==> config.mk <==
export PLATFORM = asap7
export DESIGN_NAME = sample_xfer_seq
export DESIGN_NICKNAME = d
export VERILOG_FILES = /design/src/rtl/dcfeb_xfer_pkg.sv /design/src/rtl/xfer_addr_ctr.sv /design/src/rtl/sample_xfer_seq.sv
export SDC_FILE = /design/constraint.sdc
export NUM_CORES = 1
export LEC_CHECK = 0
export BUFFER_PORTS_ARGS = -buffer_cell BUFx2_ASAP7_75t_R
export CORE_MARGIN = 1.2
export CORE_UTILIZATION = 60
export CORNER = TC
export DETAILED_ROUTE_END_ITERATION = 6
export HOLD_SLACK_MARGIN = 15.0
export PLACE_DENSITY_LB_ADDON = 0.15
export REMOVE_ABC_BUFFERS = 1
export SETUP_SLACK_MARGIN = 10.0
export SLEW_MARGIN = 20
export SYNTH_ARGS = -nofsm -noshare
export SYNTH_HDL_FRONTEND = slang
export SYNTH_SLANG_ARGS = --single-unit
export TNS_END_PERCENT = 1
==> constraint.sdc <==
# times in ps, capacitances in fF
create_clock -name CLK -period 830 [get_ports CLK]
set_input_delay 124.5 -clock CLK [delete_from_list [all_inputs] [get_ports CLK]]
set_output_delay 124.5 -clock CLK [all_outputs]
set_load 10 [all_outputs]
==> src/rtl/dcfeb_xfer_pkg.sv <==
// Shared definitions for the DCFEB sample transfer sequencer.
//   xfer_state_t : sequencer state encoding, also driven onto XSTATE for debug
//   DEF_*        : default event geometry and timing
//   clog2        : index width helper, never returns less than 1
package dcfeb_xfer_pkg;

    typedef enum logic [2:0] {
        ST_IDLE  = 3'd0,
        ST_WAIT  = 3'd1,
        ST_L1A   = 3'd2,
        ST_XFER  = 3'd3,
        ST_STALL = 3'd4
    } xfer_state_t;

    localparam int unsigned DEF_NCHIP    = 6;
    localparam int unsigned DEF_NCHAN    = 16;
    localparam int unsigned DEF_WAIT_CYC = 4;
    localparam int unsigned DEF_L1A_CYC  = 6;

    function automatic int unsigned clog2(input int unsigned v);
        int unsigned r;
        r = 0;
        for (int unsigned i = 0; i < 32; i++) begin
            if ((64'd1 << i) < 64'(v)) begin
                r = i + 1;
            end
        end
        return (r == 0) ? 1 : r;
    endfunction

endpackage

==> src/rtl/xfer_addr_ctr.sv <==
// Nested CHIP/CHAN word address counter. CHIP is the inner loop and wraps at
// NCHIP-1; CHAN steps when CHIP wraps and wraps at NCHAN-1.
//   CLK, RST   : clock, asynchronous active-high reset
//   clear      : return to word (0,0); overrides advance
//   advance    : step to the next word
//   chip, chan : registered address of the current word
//   first_nxt  : address being loaded this cycle is (0,0)
//   last_nxt   : address being loaded this cycle is (NCHAN-1,NCHIP-1)
//   last_cur   : current address is the final word of the event
module xfer_addr_ctr
    import dcfeb_xfer_pkg::*;
#(
    parameter int unsigned NCHIP = DEF_NCHIP,
    parameter int unsigned NCHAN = DEF_NCHAN,
    parameter int unsigned CPW   = clog2(NCHIP),
    parameter int unsigned CNW   = clog2(NCHAN)
) (
    input  logic           CLK,
    input  logic           RST,
    input  logic           clear,
    input  logic           advance,
    output logic [CPW-1:0] chip,
    output logic [CNW-1:0] chan,
    output logic           first_nxt,
    output logic           last_nxt,
    output logic           last_cur
);

    localparam logic [CPW-1:0] CHIP_MAX = CPW'(NCHIP - 1);
    localparam logic [CNW-1:0] CHAN_MAX = CNW'(NCHAN - 1);

    logic [CPW-1:0] chip_n;
    logic [CNW-1:0] chan_n;

    always_comb begin
        chip_n = chip;
        chan_n = chan;
        if (clear) begin
            chip_n = '0;
            chan_n = '0;
        end else if (advance) begin
            if (chip == CHIP_MAX) begin
                chip_n = '0;
                chan_n = (chan == CHAN_MAX) ? '0 : chan + CNW'(1);
            end else begin
                chip_n = chip + CPW'(1);
            end
        end
    end

    always_ff @(posedge CLK or posedge RST) begin
        if (RST) begin
            chip <= '0;
            chan <= '0;
        end else begin
            chip <= chip_n;
            chan <= chan_n;
        end
    end

    assign first_nxt = (chip_n == '0) && (chan_n == '0);
    assign last_nxt  = (chip_n == CHIP_MAX) && (chan_n == CHAN_MAX);
    assign last_cur  = (chip == CHIP_MAX) && (chan == CHAN_MAX);

endmodule

==> src/rtl/sample_xfer_seq.sv <==
// Per-L1A sequencer moving one event of buffered ADC samples into the readout
// path: WAIT for WAIT_CYC cycles, strobe the L1A/header FIFO for L1A_CYC
// cycles, then stream NCHIP*NCHAN sample words, pausing while HOLD is high.
//   CLK, RST  : clock, asynchronous active-high reset
//   RDY       : event samples ready (level)
//   JTAG_MODE : JTAG owns the FIFOs; blocks new event starts only
//   HOLD      : downstream full; freezes the word stream
//   L1A_RD_EN : L1A/header FIFO read strobe
//   RDENA     : sample read enable, one word per high cycle
//   CHIP/CHAN : address of the current word
//   FIRST     : with RDENA on word (0,0)
//   LAST      : with RDENA on the final word
//   DONE      : one-cycle pulse after the final word
//   BUSY      : sequencer not idle
//   XSTATE    : state encoding for debug
module sample_xfer_seq
    import dcfeb_xfer_pkg::*;
#(
    parameter int unsigned NCHIP    = DEF_NCHIP,
    parameter int unsigned NCHAN    = DEF_NCHAN,
    parameter int unsigned WAIT_CYC = DEF_WAIT_CYC,
    parameter int unsigned L1A_CYC  = DEF_L1A_CYC,
    parameter int unsigned CPW      = clog2(NCHIP),
    parameter int unsigned CNW      = clog2(NCHAN)
) (
    input  logic           CLK,
    input  logic           RST,
    input  logic           RDY,
    input  logic           JTAG_MODE,
    input  logic           HOLD,
    output logic           L1A_RD_EN,
    output logic           RDENA,
    output logic [CPW-1:0] CHIP,
    output logic [CNW-1:0] CHAN,
    output logic           FIRST,
    output logic           LAST,
    output logic           DONE,
    output logic           BUSY,
    output logic [2:0]     XSTATE
);

    localparam int unsigned CNT_MAX = (WAIT_CYC > L1A_CYC) ? WAIT_CYC : L1A_CYC;
    localparam int unsigned CW      = clog2(CNT_MAX);
    localparam logic [CW-1:0] WAIT_LAST = CW'(WAIT_CYC - 1);
    localparam logic [CW-1:0] L1A_LAST  = CW'(L1A_CYC - 1);

    xfer_state_t   state;
    xfer_state_t   nextstate;
    logic [CW-1:0] cnt;
    logic [CW-1:0] cnt_nxt;
    logic          start_ok;
    logic          addr_clear;
    logic          addr_adv;
    logic          first_nxt;
    logic          last_nxt;
    logic          last_cur;

    assign start_ok = RDY & ~JTAG_MODE;

    always_comb begin
        nextstate = ST_IDLE;
        cnt_nxt   = '0;
        case (state)
            ST_IDLE: begin
                nextstate = start_ok ? ST_WAIT : ST_IDLE;
            end
            ST_WAIT: begin
                if (cnt == WAIT_LAST) begin
                    nextstate = ST_L1A;
                end else begin
                    nextstate = ST_WAIT;
                    cnt_nxt   = cnt + CW'(1);
                end
            end
            ST_L1A: begin
                if (cnt == L1A_LAST) begin
                    nextstate = ST_XFER;
                end else begin
                    nextstate = ST_L1A;
                    cnt_nxt   = cnt + CW'(1);
                end
            end
            ST_XFER: begin
                // The final word always completes, even with HOLD high;
                // a pending start chains straight into the next WAIT.
                if (last_cur) begin
                    nextstate = start_ok ? ST_WAIT : ST_IDLE;
                end else if (HOLD) begin
                    nextstate = ST_STALL;
                end else begin
                    nextstate = ST_XFER;
                end
            end
            ST_STALL: begin
                nextstate = HOLD ? ST_STALL : ST_XFER;
            end
            default: begin
                nextstate = ST_IDLE;
            end
        endcase
    end

    // Every XFER cycle consumes a word, so the address moves on even when
    // HOLD sends us to STALL; STALL then shows the next un-read word.
    assign addr_adv   = (state == ST_XFER);
    assign addr_clear = (nextstate != ST_XFER) && (nextstate != ST_STALL);

    xfer_addr_ctr #(
        .NCHIP (NCHIP),
        .NCHAN (NCHAN),
        .CPW   (CPW),
        .CNW   (CNW)
    ) u_addr (
        .CLK       (CLK),
        .RST       (RST),
        .clear     (addr_clear),
        .advance   (addr_adv),
        .chip      (CHIP),
        .chan      (CHAN),
        .first_nxt (first_nxt),
        .last_nxt  (last_nxt),
        .last_cur  (last_cur)
    );

    always_ff @(posedge CLK or posedge RST) begin
        if (RST) begin
            state     <= ST_IDLE;
            cnt       <= '0;
            L1A_RD_EN <= 1'b0;
            RDENA     <= 1'b0;
            FIRST     <= 1'b0;
            LAST      <= 1'b0;
            DONE      <= 1'b0;
            BUSY      <= 1'b0;
        end else begin
            state     <= nextstate;
            cnt       <= cnt_nxt;
            L1A_RD_EN <= (nextstate == ST_L1A);
            RDENA     <= (nextstate == ST_XFER);
            FIRST     <= (nextstate == ST_XFER) && first_nxt;
            LAST      <= (nextstate == ST_XFER) && last_nxt;
            DONE      <= (state == ST_XFER) && last_cur;
            BUSY      <= (nextstate != ST_IDLE);
        end
    end

    assign XSTATE = state;

endmodule

==> results of run 1 <==
area by class of cell:
type / instances / area share
clock buffers: 4 / 0.02135
inverters: 25 / 0.05891
repair buffers: 20 / 0.07364
well taps: 36 / 0.05302
flip-flops and latches: 19 / 0.3638
multi-input cells: 71 / 0.3873
tie cells: 19 / 0.04197
worst register-to-register path: stages (launching register included):
cell and delay, ps:
DFFASRHQNx1_ASAP7_75t_R 93, INVx2_ASAP7_75t_R 28, AND3x1_ASAP7_75t_R 40, AO21x1_ASAP7_75t_R 52, AO211x2_ASAP7_75t_R 49, AND4x2_ASAP7_75t_R 37
power by group through the flow:
| stage | clock (mW) | sequential (mW) | combinational [mW] |
|---|---|---|---|
| floorplan | 0 | 0.0342 | 0.0539 |
| global placement | 0 | 0.0351 | 0.0616 |
| detailed placement | 0 | 0.0354 | 0.0624 |
| CTS | 0.0173 | 0.0347 | 0.0626 |
| global route | 0.0179 | 0.0354 | 0.0652 |
| finish | 0.0173 | 0.0349 | 0.0628 |
worst paths after layout:
kind | startpoint | cells past startpoint | to
setup / recovery | u_addr.chip[2]$_DFF_PP0_ | 2 | CHIP[2]
hold / removal | cnt[2]$_DFF_PP0_ | 2 | cnt[2]$_DFF_PP0_
setup reg to reg | XSTATE[1]$_DFF_PP0_ | 5 | FIRST$_DFF_PP0_
hold reg to reg | cnt[2]$_DFF_PP0_ | 2 | cnt[2]$_DFF_PP0_
max in group asynchronous | RST | 2 | u_addr.chan[0]$_DFF_PP0_
min in group asynchronous | RST | 2 | L1A_RD_EN$_DFF_PP0_
metal layers:
layer / vias up / GRT usage / share of wire
M7: - / 0 / 0
M6: 0 / 0 / 0
M5: 0 / 0.01735 / 0.025
M4: 14 / 0.02047 / 0.14
M3: 122 / 0.1390 / 0.50
M2: 691 / 0.1532 / 0.33
M1: 477 / - / -
through the flow:
stage | power [mW] | instance area (sq um) | util
after floorplan | 0.08805 | 16.87 | -
after global placement | 0.09665 | 19.38 | 0.7691
after detailed placement | 0.09777 | 19.38 | 0.7691
after CTS | 0.1146 | 19.80 | 0.7859
after global routing | 0.1186 | 19.80 | 0.7859
final | 0.1151 | 19.80 | 0.7859
cell families after synthesis:
logic type      count (synthesis)
other cells                     1
compound gates                 29
simple gates                   41
buf+inv                        30
xor+xnor                        1
flops                          19
flip-flops by register name (all words and copies together) (netlist names):
signal       flops
LAST             1
u_addr.chip      3
RDENA            1
FIRST            1
DONE             1
u_addr.chan      4
XSTATE           3
BUSY             1
cnt              3
L1A_RD_EN        1
Yosys cell counts (2+ instances only):
cell,count,area share
OAI21x1_ASAP7_75t_R,3,0.021
AND5x1_ASAP7_75t_R,4,0.028
NOR2x1_ASAP7_75t_R,3,0.016
OA21x2_ASAP7_75t_R,7,0.043
BUFx2_ASAP7_75t_R,2,0.0088
AND4x1_ASAP7_75t_R,3,0.018
INVx2_ASAP7_75t_R,5,0.018
INVx1_ASAP7_75t_R,20,0.053
AND2x2_ASAP7_75t_R,6,0.032
OA211x2_ASAP7_75t_R,6,0.042
DFFASRHQNx1_ASAP7_75t_R,19,0.43
OR4x1_ASAP7_75t_R,4,0.025
AO32x1_ASAP7_75t_R,2,0.014
OR3x1_ASAP7_75t_R,6,0.032
AND3x1_ASAP7_75t_R,7,0.037
AO21x1_ASAP7_75t_R,5,0.026
BUFx6f_ASAP7_75t_R,2,0.018
NAND2x1_ASAP7_75t_R,4,0.021
==> impl_summary.txt, run 1 <==
----------------------------------------------------
[Finish]
  Antenna cells ... 0
  Number of fill cells ... 142
  Synth-to-layout area growth ... 19.22%
  Net count of the finished layout ... around 160
  Leading cell types in the layout, fill and taps excluded ... BUFx2_ASAP7_75t_R, INVx1_ASAP7_75t_R, DFFASRHQNx1_ASAP7_75t_R, TIEHIx1_ASAP7_75t_R
  Footprint of the multi-input gates ... 7.669 sq um
  Fraction of final layout cells sized beyond drive strength 1 ... 0.3544
  Filler-free cell count of the finished design ... just under 200
  Most common library cell in the layout ignoring fill and taps ... BUFx2_ASAP7_75t_R
  Storage element area ... 7.203 sq um

[Route]
  Wire length after detailed routing ... 319 microns
  Number of vias after detailed routing ... approximately 1300
  M2 Routed Length ... 105 microns
  Final routed wire length divided by cell count ... 1.644 microns
  Routed M4 length ... 45 microns
  M3 wirelength from detailed routing ... 159 microns
  Remaining antenna violation count ... 0
  Iteration-0 DRC count of the detailed router ... 34
  Per-cell via count in the routed design ... 6.722
  1st-pass router iterations ... 3
  DRC Markers ... 0

[Power and ir drop]
  Cell Pwr Density ... 5812 mW/mm^2
  Combinational Power Share ... 0.546
  Leakage power ... 14.57 nW
  Switch share ... 0.4792
  Switching power of the nets ... 0.05515 mW
  Internal power ... 0.05991 mW
  Clock network fraction of total power ... 0.151
  Sequential group share of total power ... 0.303
  Maximum ir drop on the vdd rail ... 3.906 mV

[Floorplanning]
  Die boundary width ... 7.660 microns
  Vert. Die Dim ... 7.660 microns
  Boundary Pins ... 21
  Initial cell density of the core ... 0.6592
  Full die area ... roughly 60 sq um
  Total core area ... 25.19 sq um
  Standard-cell rows ... 18

[Place]
  Post-Place Worst Slack ... 515.6 ps
  GP Congestion ... 0.4912
  Placed cell count ... 190
  Number of input and output port buffers inserted ... 20
  Post-DP HPWL ... around 240 microns

[Critical path]
  Cells traversed along the worst timing path ... INVx1 > BUFx2
  Critical Path RT ... 706 ps
  WP buf/inv ... 2
  Maximum fanout encountered on the critical timing path ... 6
  Critical-path top delay cell ... DFFASRHQNx1_ASAP7_75t_R
  WP data arrival ... 214 ps
  Setup CP Type ... reg2out
  Worst setup slack for register-to-register paths ... 519 ps
  Critical Path Sink Type ... output pin
  Critical path startpoint category ... flip-flop
  CP top delay family ... flip-flops
  Largest stage delay on the critical path ... 85 ps

[Clocking]
  Clock buffers created by TritonCTS ... 3
  Number of buffers added to fix hold violations after cts ... 0
  Number of H-tree branching levels ... 1
  Clk Tree Root Cell ... BUFx2_ASAP7_75t_R
  Clock input transition at the sequential cells of the worst setup and hold paths ... 34 ps
  Max clock buf depth ... 2
  Number of gates given a new drive strength after cts ... 0
  Later-pin clock latency in the skew report ... 46 ps
  Buffers inserted during post-CTS setup optimization ... 0
  CTS tree ... built
  Clk sink count ... 19

[Run]
  Number of max-capacitance violations reported ... 0

[Yosys]
  Synthesized area ... 16.61 sq um
  Compound-Gate Fraction of Synth Area ... 0.2177
  Part of the Yosys area used for sequential elements ... 0.4337
  Cell count after synthesis ... 121
  Top FF cell, synth ... DFFASRHQNx1_ASAP7_75t_R
  Share of synthesized registers carrying an async set or reset ... 1.000
  Fraction of the mapped netlist area in simple logic gates ... 0.2344
  Library cells used by synthesis ... 31
  Dominant combinational cell family by area after synthesis ... simple AND/OR/NAND/NOR gates
  Synthesized-area fraction occupied by xor and xnor cells ... 0.009658
  Warning count from the yosys run ... 1
  Adder-Cell Fraction of Synth Area ... 0
  Number of flip-flops and latches in the synthesized netlist ... 19
  Mapped Avg Cell Area ... between 0.1 and 0.15 sq um

[Status]
  Run status ... completed

[STA]
  Setup Total Neg Slack ... 0 ps
  Max Clock Freq ... 2955 MHz
  Setup repair after global routing missed its margin ... no
  Share of the clock period used by the worst path after layout ... 0.4077
  Final critical-path setup slack ... 491.6 ps
  Max-slew violation count ... 0
  Actual transition at the worst max-transition pin ... about 160 ps
  Worst hold-check slack ... 87.50 ps
  Maximum clock skew at final layout ... approximately 3.9 ps
  Final-report setup violation count ... 0
  Final Hold Violating Endpoints ... 0
  Time the final worst path needs with I/O delays and setup ... approximately 340 ps
  Max transition margin ... 0.4954

[Hold path]
  Path class of the lowest-slack min-delay path ... reg2reg

[Global routing]
  Global-route wire length before repair ... 516 microns
  Total GRT Usage ... 0.06792
  Total overflow reported by the global router ... 0
  Via count of the first global-routing pass ... 1177
  Maximum number of pins on one net before global-route repair ... 20

----------------------------------------------------
Power figures use the tool's default switching activity.
==> run 2, diff against run 1 <==
- CORE_UTILIZATION: 60 -> 50
- clock period: 830 -> 300 ps (I/O delays scaled with it)
==> run 2 against run 1 <==
Net effect:
- combinational power rose to 3.0 times the previous value
- sequential power grew to 2.6 times the previous value
- cell count increased by 6.2%
- largest cell class unchanged
- largest power group unchanged
- global-route usage is 0.69 points lower
- routed wire length is 0.94% lower
- total power grew to 2.7 times the previous value
==> impl_summary.txt, run 2 (synthesis results as in run 1) <==
----------------------------------------------------
[Critical path]
  Cells traversed along the worst timing path ... INVx2 > AND3x1 > AO21x1 > AO211x2 > AND4x2
  Maximum fanout encountered on the critical timing path ... 8
  Critical Path Sink Type ... flip-flop
  Worst setup slack for register-to-register paths ... between 20 and 25 ps
  WP buf/inv ... 1
  CP top delay family ... flip-flops
  Critical-path top delay cell ... DFFASRHQNx1_ASAP7_75t_R
  Largest stage delay on the critical path ... 84 ps
  WP data arrival ... around 310 ps
  Critical path startpoint category ... flip-flop
  Setup CP Type ... reg2reg
  Critical Path RT ... between 300 and 400 ps

[Clocking]
  Clock buffers created by TritonCTS ... 3
  Number of buffers added to fix hold violations after cts ... 1
  Max clock buf depth ... 2
  Later-pin clock latency in the skew report ... 46 ps
  Clk sink count ... 19
  Clock input transition at the sequential cells of the worst setup and hold paths ... 31 ps
  Number of gates given a new drive strength after cts ... 0
  Buffers inserted during post-CTS setup optimization ... 0
  Number of H-tree branching levels ... 1
  Clk Tree Root Cell ... BUFx2_ASAP7_75t_R
  CTS tree ... built

[Global routing]
  Total GRT Usage ... 0.06105
  Total overflow reported by the global router ... 0
  Via count of the first global-routing pass ... 1183
  Maximum number of pins on one net before global-route repair ... 20
  Global-route wire length before repair ... roughly 540 microns

[Finish]
  Number of fill cells ... 176
  Net count of the finished layout ... 172
  Antenna cells ... 0
  Synth-to-layout area growth ... 23.26%
  Fraction of final layout cells sized beyond drive strength 1 ... 0.3855
  Most common library cell in the layout ignoring fill and taps ... BUFx2_ASAP7_75t_R
  Final non-filler cell area ... 20.47 sq um
  Storage element area ... 7.203 sq um
  Largest register by flop count ... u_addr.chan
  Footprint of the multi-input gates ... 7.669 sq um
  Max FFs per register ... 4
  Leading cell types in the layout, fill and taps excluded ... BUFx2_ASAP7_75t_R, INVx1_ASAP7_75t_R, DFFASRHQNx1_ASAP7_75t_R, TIEHIx1_ASAP7_75t_R

[Floorplanning]
  Full die area ... 66.63 sq um
  Vert. Die Dim ... roughly 8.2 microns
  Total core area ... a little over 30 sq um
  Initial cell density of the core ... 0.5424
  Die boundary width ... 8.163 microns
  Standard-cell rows ... 20
  Boundary Pins ... 21

[Status]
  Run status ... completed

[Route]
  Final routed wire length divided by cell count ... between 1.5 and 2 microns
  Wire length after detailed routing ... 316 microns
  Iteration-0 DRC count of the detailed router ... 70
  Per-cell via count in the routed design ... 6.248
  Remaining antenna violation count ... 0
  Number of vias after detailed routing ... 1287
  DRC Markers ... 0
  1st-pass router iterations ... 2

[STA]
  Maximum clock skew at final layout ... 3.737 ps
  Max transition margin ... 0.5014
  Share of the clock period used by the worst path after layout ... 0.9277
  Final-report setup violation count ... 0
  Max-slew violation count ... 0
  Setup repair after global routing missed its margin ... no
  Max Clock Freq ... 3593 MHz
  Actual transition at the worst max-transition pin ... roughly 160 ps
  Final Hold Violating Endpoints ... 0
  Final critical-path setup slack ... 21.69 ps
  Time the final worst path needs with I/O delays and setup ... 278.3 ps
  Setup Total Neg Slack ... 0 ps

[Power and ir drop]
  Maximum ir drop on the vdd rail ... 11.74 mV
  Cell Pwr Density ... 15350 mW/mm^2
  Leakage power ... 15.65 nW

[Hold path]
  Path class of the lowest-slack min-delay path ... in2reg

[Place]
  Post-Place Worst Slack ... around 28 ps
  GP Congestion ... 0.4985
  Number of input and output port buffers inserted ... 20
  Post-DP HPWL ... 248.3 microns
  Cell Area, Placed ... 20.11 sq um

[Run]
  Number of max-capacitance violations reported ... 0

----------------------------------------------------
-- run 2: metrics by stage --
stage               hold WS [ps]  std cells  power (mW)    util
detailed placement         70.98        201      0.2799  0.6567
finish                     31.97        206      0.3143  0.6686
CTS                        30.69        206      0.3155  0.6686
global placement           70.29        201      0.2780  0.6567
floorplan                  51.81        134      0.2436       -
global route               30.13        206      0.3273  0.6686
-- run 2: area by class of cell --
| cell class | instances | share of cell area |
|---|---|---|
| clock buffers | 4 | 0.01425 |
| tie cells | 19 | 0.04060 |
| repair buffers | 28 | 0.1047 |
| multi-input cells | 71 | 0.3746 |
| flip-flops and latches | 19 | 0.3519 |
| inverters | 25 | 0.05698 |
| well taps | 40 | 0.05698 |
-- run 2: metal layers --
layer,vias up,wire (microns),GRT usage
M1,493,-,-
M2,690,122,0.1384
M3,92,152,0.1164
M4,12,28,0.01830
M5,0,12,0.02686
M6,0,0,0
M7,-,0,0
-- run 2: worst paths after layout --
check,cells past startpoint,start,to
min,3,HOLD,XSTATE[2]$_DFF_PP0_
max reg2reg,5,XSTATE[0]$_DFF_PP0_,FIRST$_DFF_PP0_
min reg2reg,2,XSTATE[2]$_DFF_PP0_,cnt[2]$_DFF_PP0_
max in group asynchronous,2,RST,cnt[1]$_DFF_PP0_
max,5,XSTATE[0]$_DFF_PP0_,FIRST$_DFF_PP0_
min in group asynchronous,2,RST,DONE$_DFF_PP0_
-- run 2: worst register-to-register path: cells and delay by family, from the launching register on --
kind / cells / stage delay, ps
flip-flops: 1 / 84
AND/OR/NAND/NOR: 2 / 77
AO/OA/AOI/OAI: 2 / 72
buffers and inverters: 1 / 29
-- run 2: power by group --
group / leakage [nW] / total, mW / switching (mW) / internal (mW)
logic: 12.5 / 0.189 / 0.115 / 0.0739
registers: 2.85 / 0.0891 / 0.0138 / 0.0752
clock network: 0.273 / 0.0360 / 0.0224 / 0.0136
==> run 3, diff against run 2 <==
- ABC_AREA: unset -> 1
- CORE_UTILIZATION: 50 -> 51
==> run 3 against run 2 <==
Net effect:
- fmax shrank 5.8%
- global-route usage shrank 0.34 points
- via count shrank 11%
- sequential power shrank 12%
- critical endpoint unchanged
- highest routed layer unchanged
==> impl_summary.txt, run 3 <==
----------------------------------------------------
[Power and ir drop]
  Maximum ir drop on the vdd rail ... just under 7 mV
  Leakage power ... 18.32 nW
  Cell Pwr Density ... 14380 mW/mm^2
  Overall power after layout ... 0.3347 mW

[Yosys]
  Cell count after synthesis ... around 130
  Share of synthesized registers carrying an async set or reset ... 1.000
  Part of the Yosys area used for sequential elements ... 0.3984
  Top FF cell, synth ... DFFASRHQNx1_ASAP7_75t_R
  Share of Yosys cell area claimed by the top area cell type ... 0.3984
  Mapped Avg Cell Area ... 0.1401 sq um
  Library cells used by synthesis ... 26
  Cell taking the most area after synthesis ... DFFASRHQNx1_ASAP7_75t_R
  Synth cell count leaders ... INVx1_ASAP7_75t_R, NOR2x1_ASAP7_75t_R, DFFASRHQNx1_ASAP7_75t_R
  Warning count from the yosys run ... 1
  Number of flip-flops and latches in the synthesized netlist ... 19
  Cell types with the largest area share after synthesis ... DFFASRHQNx1_ASAP7_75t_R, NOR2x1_ASAP7_75t_R, NAND2x1_ASAP7_75t_R, INVx1_ASAP7_75t_R, NOR3x2_ASAP7_75t_R
  Synthesized area ... 18.08 sq um
  Library cell with the highest instance count after synthesis ... INVx1_ASAP7_75t_R

[Floorplanning]
  Boundary Pins ... 21
  Total core area ... between 30 and 40 sq um
  Vert. Die Dim ... 8.353 microns
  Standard-cell rows ... 21
  Die boundary width ... 8.353 microns
  Full die area ... between 60 and 70 sq um
  Initial cell density of the core ... 0.5417

[STA]
  Max-slew violation count ... 0
  Max transition margin ... 0.4949
  Worst hold-check slack ... 31.21 ps
  Max Clock Freq ... between 3000 and 4000 MHz
  Maximum clock skew at final layout ... 4.394 ps
  Setup repair after global routing missed its margin ... yes
  Actual transition at the worst max-transition pin ... 161.6 ps
  Final Hold Violating Endpoints ... 0
  Final-report setup violation count ... 0
  Setup Total Neg Slack ... 0 ps
  Time the final worst path needs with I/O delays and setup ... just under 300 ps
  Share of the clock period used by the worst path after layout ... 0.9846
  Final critical-path setup slack ... ~4.6 ps

[Run]
  Number of max-capacitance violations reported ... 0

[Route]
  Number of vias after detailed routing ... 1143
  Final routed wire length divided by cell count ... 1.263 microns
  Per-cell via count in the routed design ... between 5 and 6
  Iteration-0 DRC count of the detailed router ... 16
  1st-pass router iterations ... 2
  DRC Markers ... 0
  Wire length after detailed routing ... 288 microns
  Remaining antenna violation count ... 0

[Clocking]
  Clock buffers created by TritonCTS ... 3
  Clock input transition at the sequential cells of the worst setup and hold paths ... 34 ps
  Later-pin clock latency in the skew report ... 46 ps
  Clk sink count ... 19
  CTS tree ... built
  Number of buffers added to fix hold violations after cts ... 0
  Max clock buf depth ... 2
  Number of H-tree branching levels ... 1
  Clk Tree Root Cell ... BUFx2_ASAP7_75t_R

[Finish]
  Synth-to-layout area growth ... 28.71%
  Largest register by flop count ... u_addr.chan
  Max FFs per register ... 4
  Leading cell types in the layout, fill and taps excluded ... INVx1_ASAP7_75t_R, BUFx2_ASAP7_75t_R, NOR2x1_ASAP7_75t_R, DFFASRHQNx1_ASAP7_75t_R, TIEHIx1_ASAP7_75t_R
  Final non-filler cell area ... roughly 23 sq um
  Net count of the finished layout ... between 150 and 200
  Fraction of final layout cells sized beyond drive strength 1 ... 0.3817
  Antenna cells ... 0

[Place]
  Post-DP HPWL ... approximately 240 microns
  Number of input and output port buffers inserted ... 20
  GP Congestion ... 0.4639
  Cell Area, Placed ... 22.37 sq um
  Post-Place Worst Slack ... 2.506 ps

[Critical path]
  Critical-path top delay cell ... DFFASRHQNx1_ASAP7_75t_R
  Maximum fanout encountered on the critical timing path ... 7
  CP top delay family ... flip-flops
  WP buf/inv ... 3
  Critical Path Sink Type ... flip-flop
  Critical path startpoint category ... flip-flop
  Cells traversed along the worst timing path ... BUFx3 > INVx3 > NAND3x2 > NOR3x2 > OAI21x1 > AOI21x1 > BUFx6f > OAI22x1 > NAND2x1 > NOR2x2
  Setup CP Type ... reg2reg
  WP data arrival ... 325 ps
  Critical Path RT ... 329 ps
  Largest stage delay on the critical path ... 78 ps

[Global routing]
  Maximum number of pins on one net before global-route repair ... 20
  Total overflow reported by the global router ... 0
  Total GRT Usage ... 0.05763
  Via count of the first global-routing pass ... 1143
  Global-route wire length before repair ... 507 microns

[Hold path]
  Path class of the lowest-slack min-delay path ... in2reg

[Status]
  Run status ... completed

----------------------------------------------------
[run 3: where the power goes]
group	internal, mW	switching (mW)
clock network	0.0136	0.0230
registers	0.0700	0.00801
logic	0.0863	0.134
total	0.170	0.165
[run 3: path summary, 6_finish.rpt]
check	start	endpoint	slack, ps	cells past startpoint
min in group asynchronous	RST	cnt[1]$_DFF_PP0_	32	2
max	XSTATE[1]$_DFF_PP0_	FIRST$_DFF_PP0_	5	10
max in group asynchronous	RST	XSTATE[2]$_DFF_PP0_	236	2
max reg2reg	XSTATE[1]$_DFF_PP0_	FIRST$_DFF_PP0_	5	10
min	HOLD	XSTATE[2]$_DFF_PP0_	31	2
min reg2reg	cnt[2]$_DFF_PP0_	cnt[2]$_DFF_PP0_	85	2
[run 3: cells by family (layout without fill, tap and decap cells)]
family,count (synthesis),in the layout,synth area share
and+or+nand+nor,55,55,0.3492
buffers and inverters,33,72,0.1073
DFF,19,19,0.3984
AOI/OAI and AO/OA,17,17,0.1073
xor gates and xnor gates,4,4,0.03548
other,1,19,0.002419
[run 3: area by class of cell]
class | count | area [sq um]
clock buffers | 4 | 0.2916
fillers | 168 | 10.10
inverters | 29 | 1.414
multi-input cells | 76 | 9.010
flip-flops and latches | 19 | 7.203
well taps | 42 | 1.225
tie cells | 19 | 0.8311
repair buffers | 39 | 3.295
[run 3: worst reg2reg max path: stages (launching register included)]
cell and delay (ps):
DFFASRHQNx1_ASAP7_75t_R 78, BUFx3_ASAP7_75t_R 32, INVx3_ASAP7_75t_R 12, NAND3x2_ASAP7_75t_R 22
NOR3x2_ASAP7_75t_R 22, OAI21x1_ASAP7_75t_R 21, AOI21x1_ASAP7_75t_R 22, BUFx6f_ASAP7_75t_R 28
OAI22x1_ASAP7_75t_R 15, NAND2x1_ASAP7_75t_R 16, NOR2x2_ASAP7_75t_R 10
[run 3: metrics by stage]
stage | cells | utilization
finish | 228 | 0.6972
global route | 228 | 0.6972
detailed placement | 219 | 0.6702
floorplan | 143 | -
CTS | 228 | 0.6972
global placement | 219 | 0.6702
[run 3: per-layer routing]
| layer | global-route usage | wire [microns] |
|---|---|---|
| M7 | 0 | 0 |
| M5 | 0.01369 | 5 |
| M3 | 0.1223 | 143 |
| M4 | 0.02160 | 24 |
| M2 | 0.1232 | 115 |
| M6 | 0 | 0 |
[run 3: repair_timing]
| item | 4_1_cts | 5_1_grt |
|---|---|---|
| cloned | 0 | 0 |
| resized for setup | 2 | 0 |
| setup buffers | 5 | 0 |
| endpoints found under the setup margin | 2 | 6 |
| pin swaps | 6 | 3 |
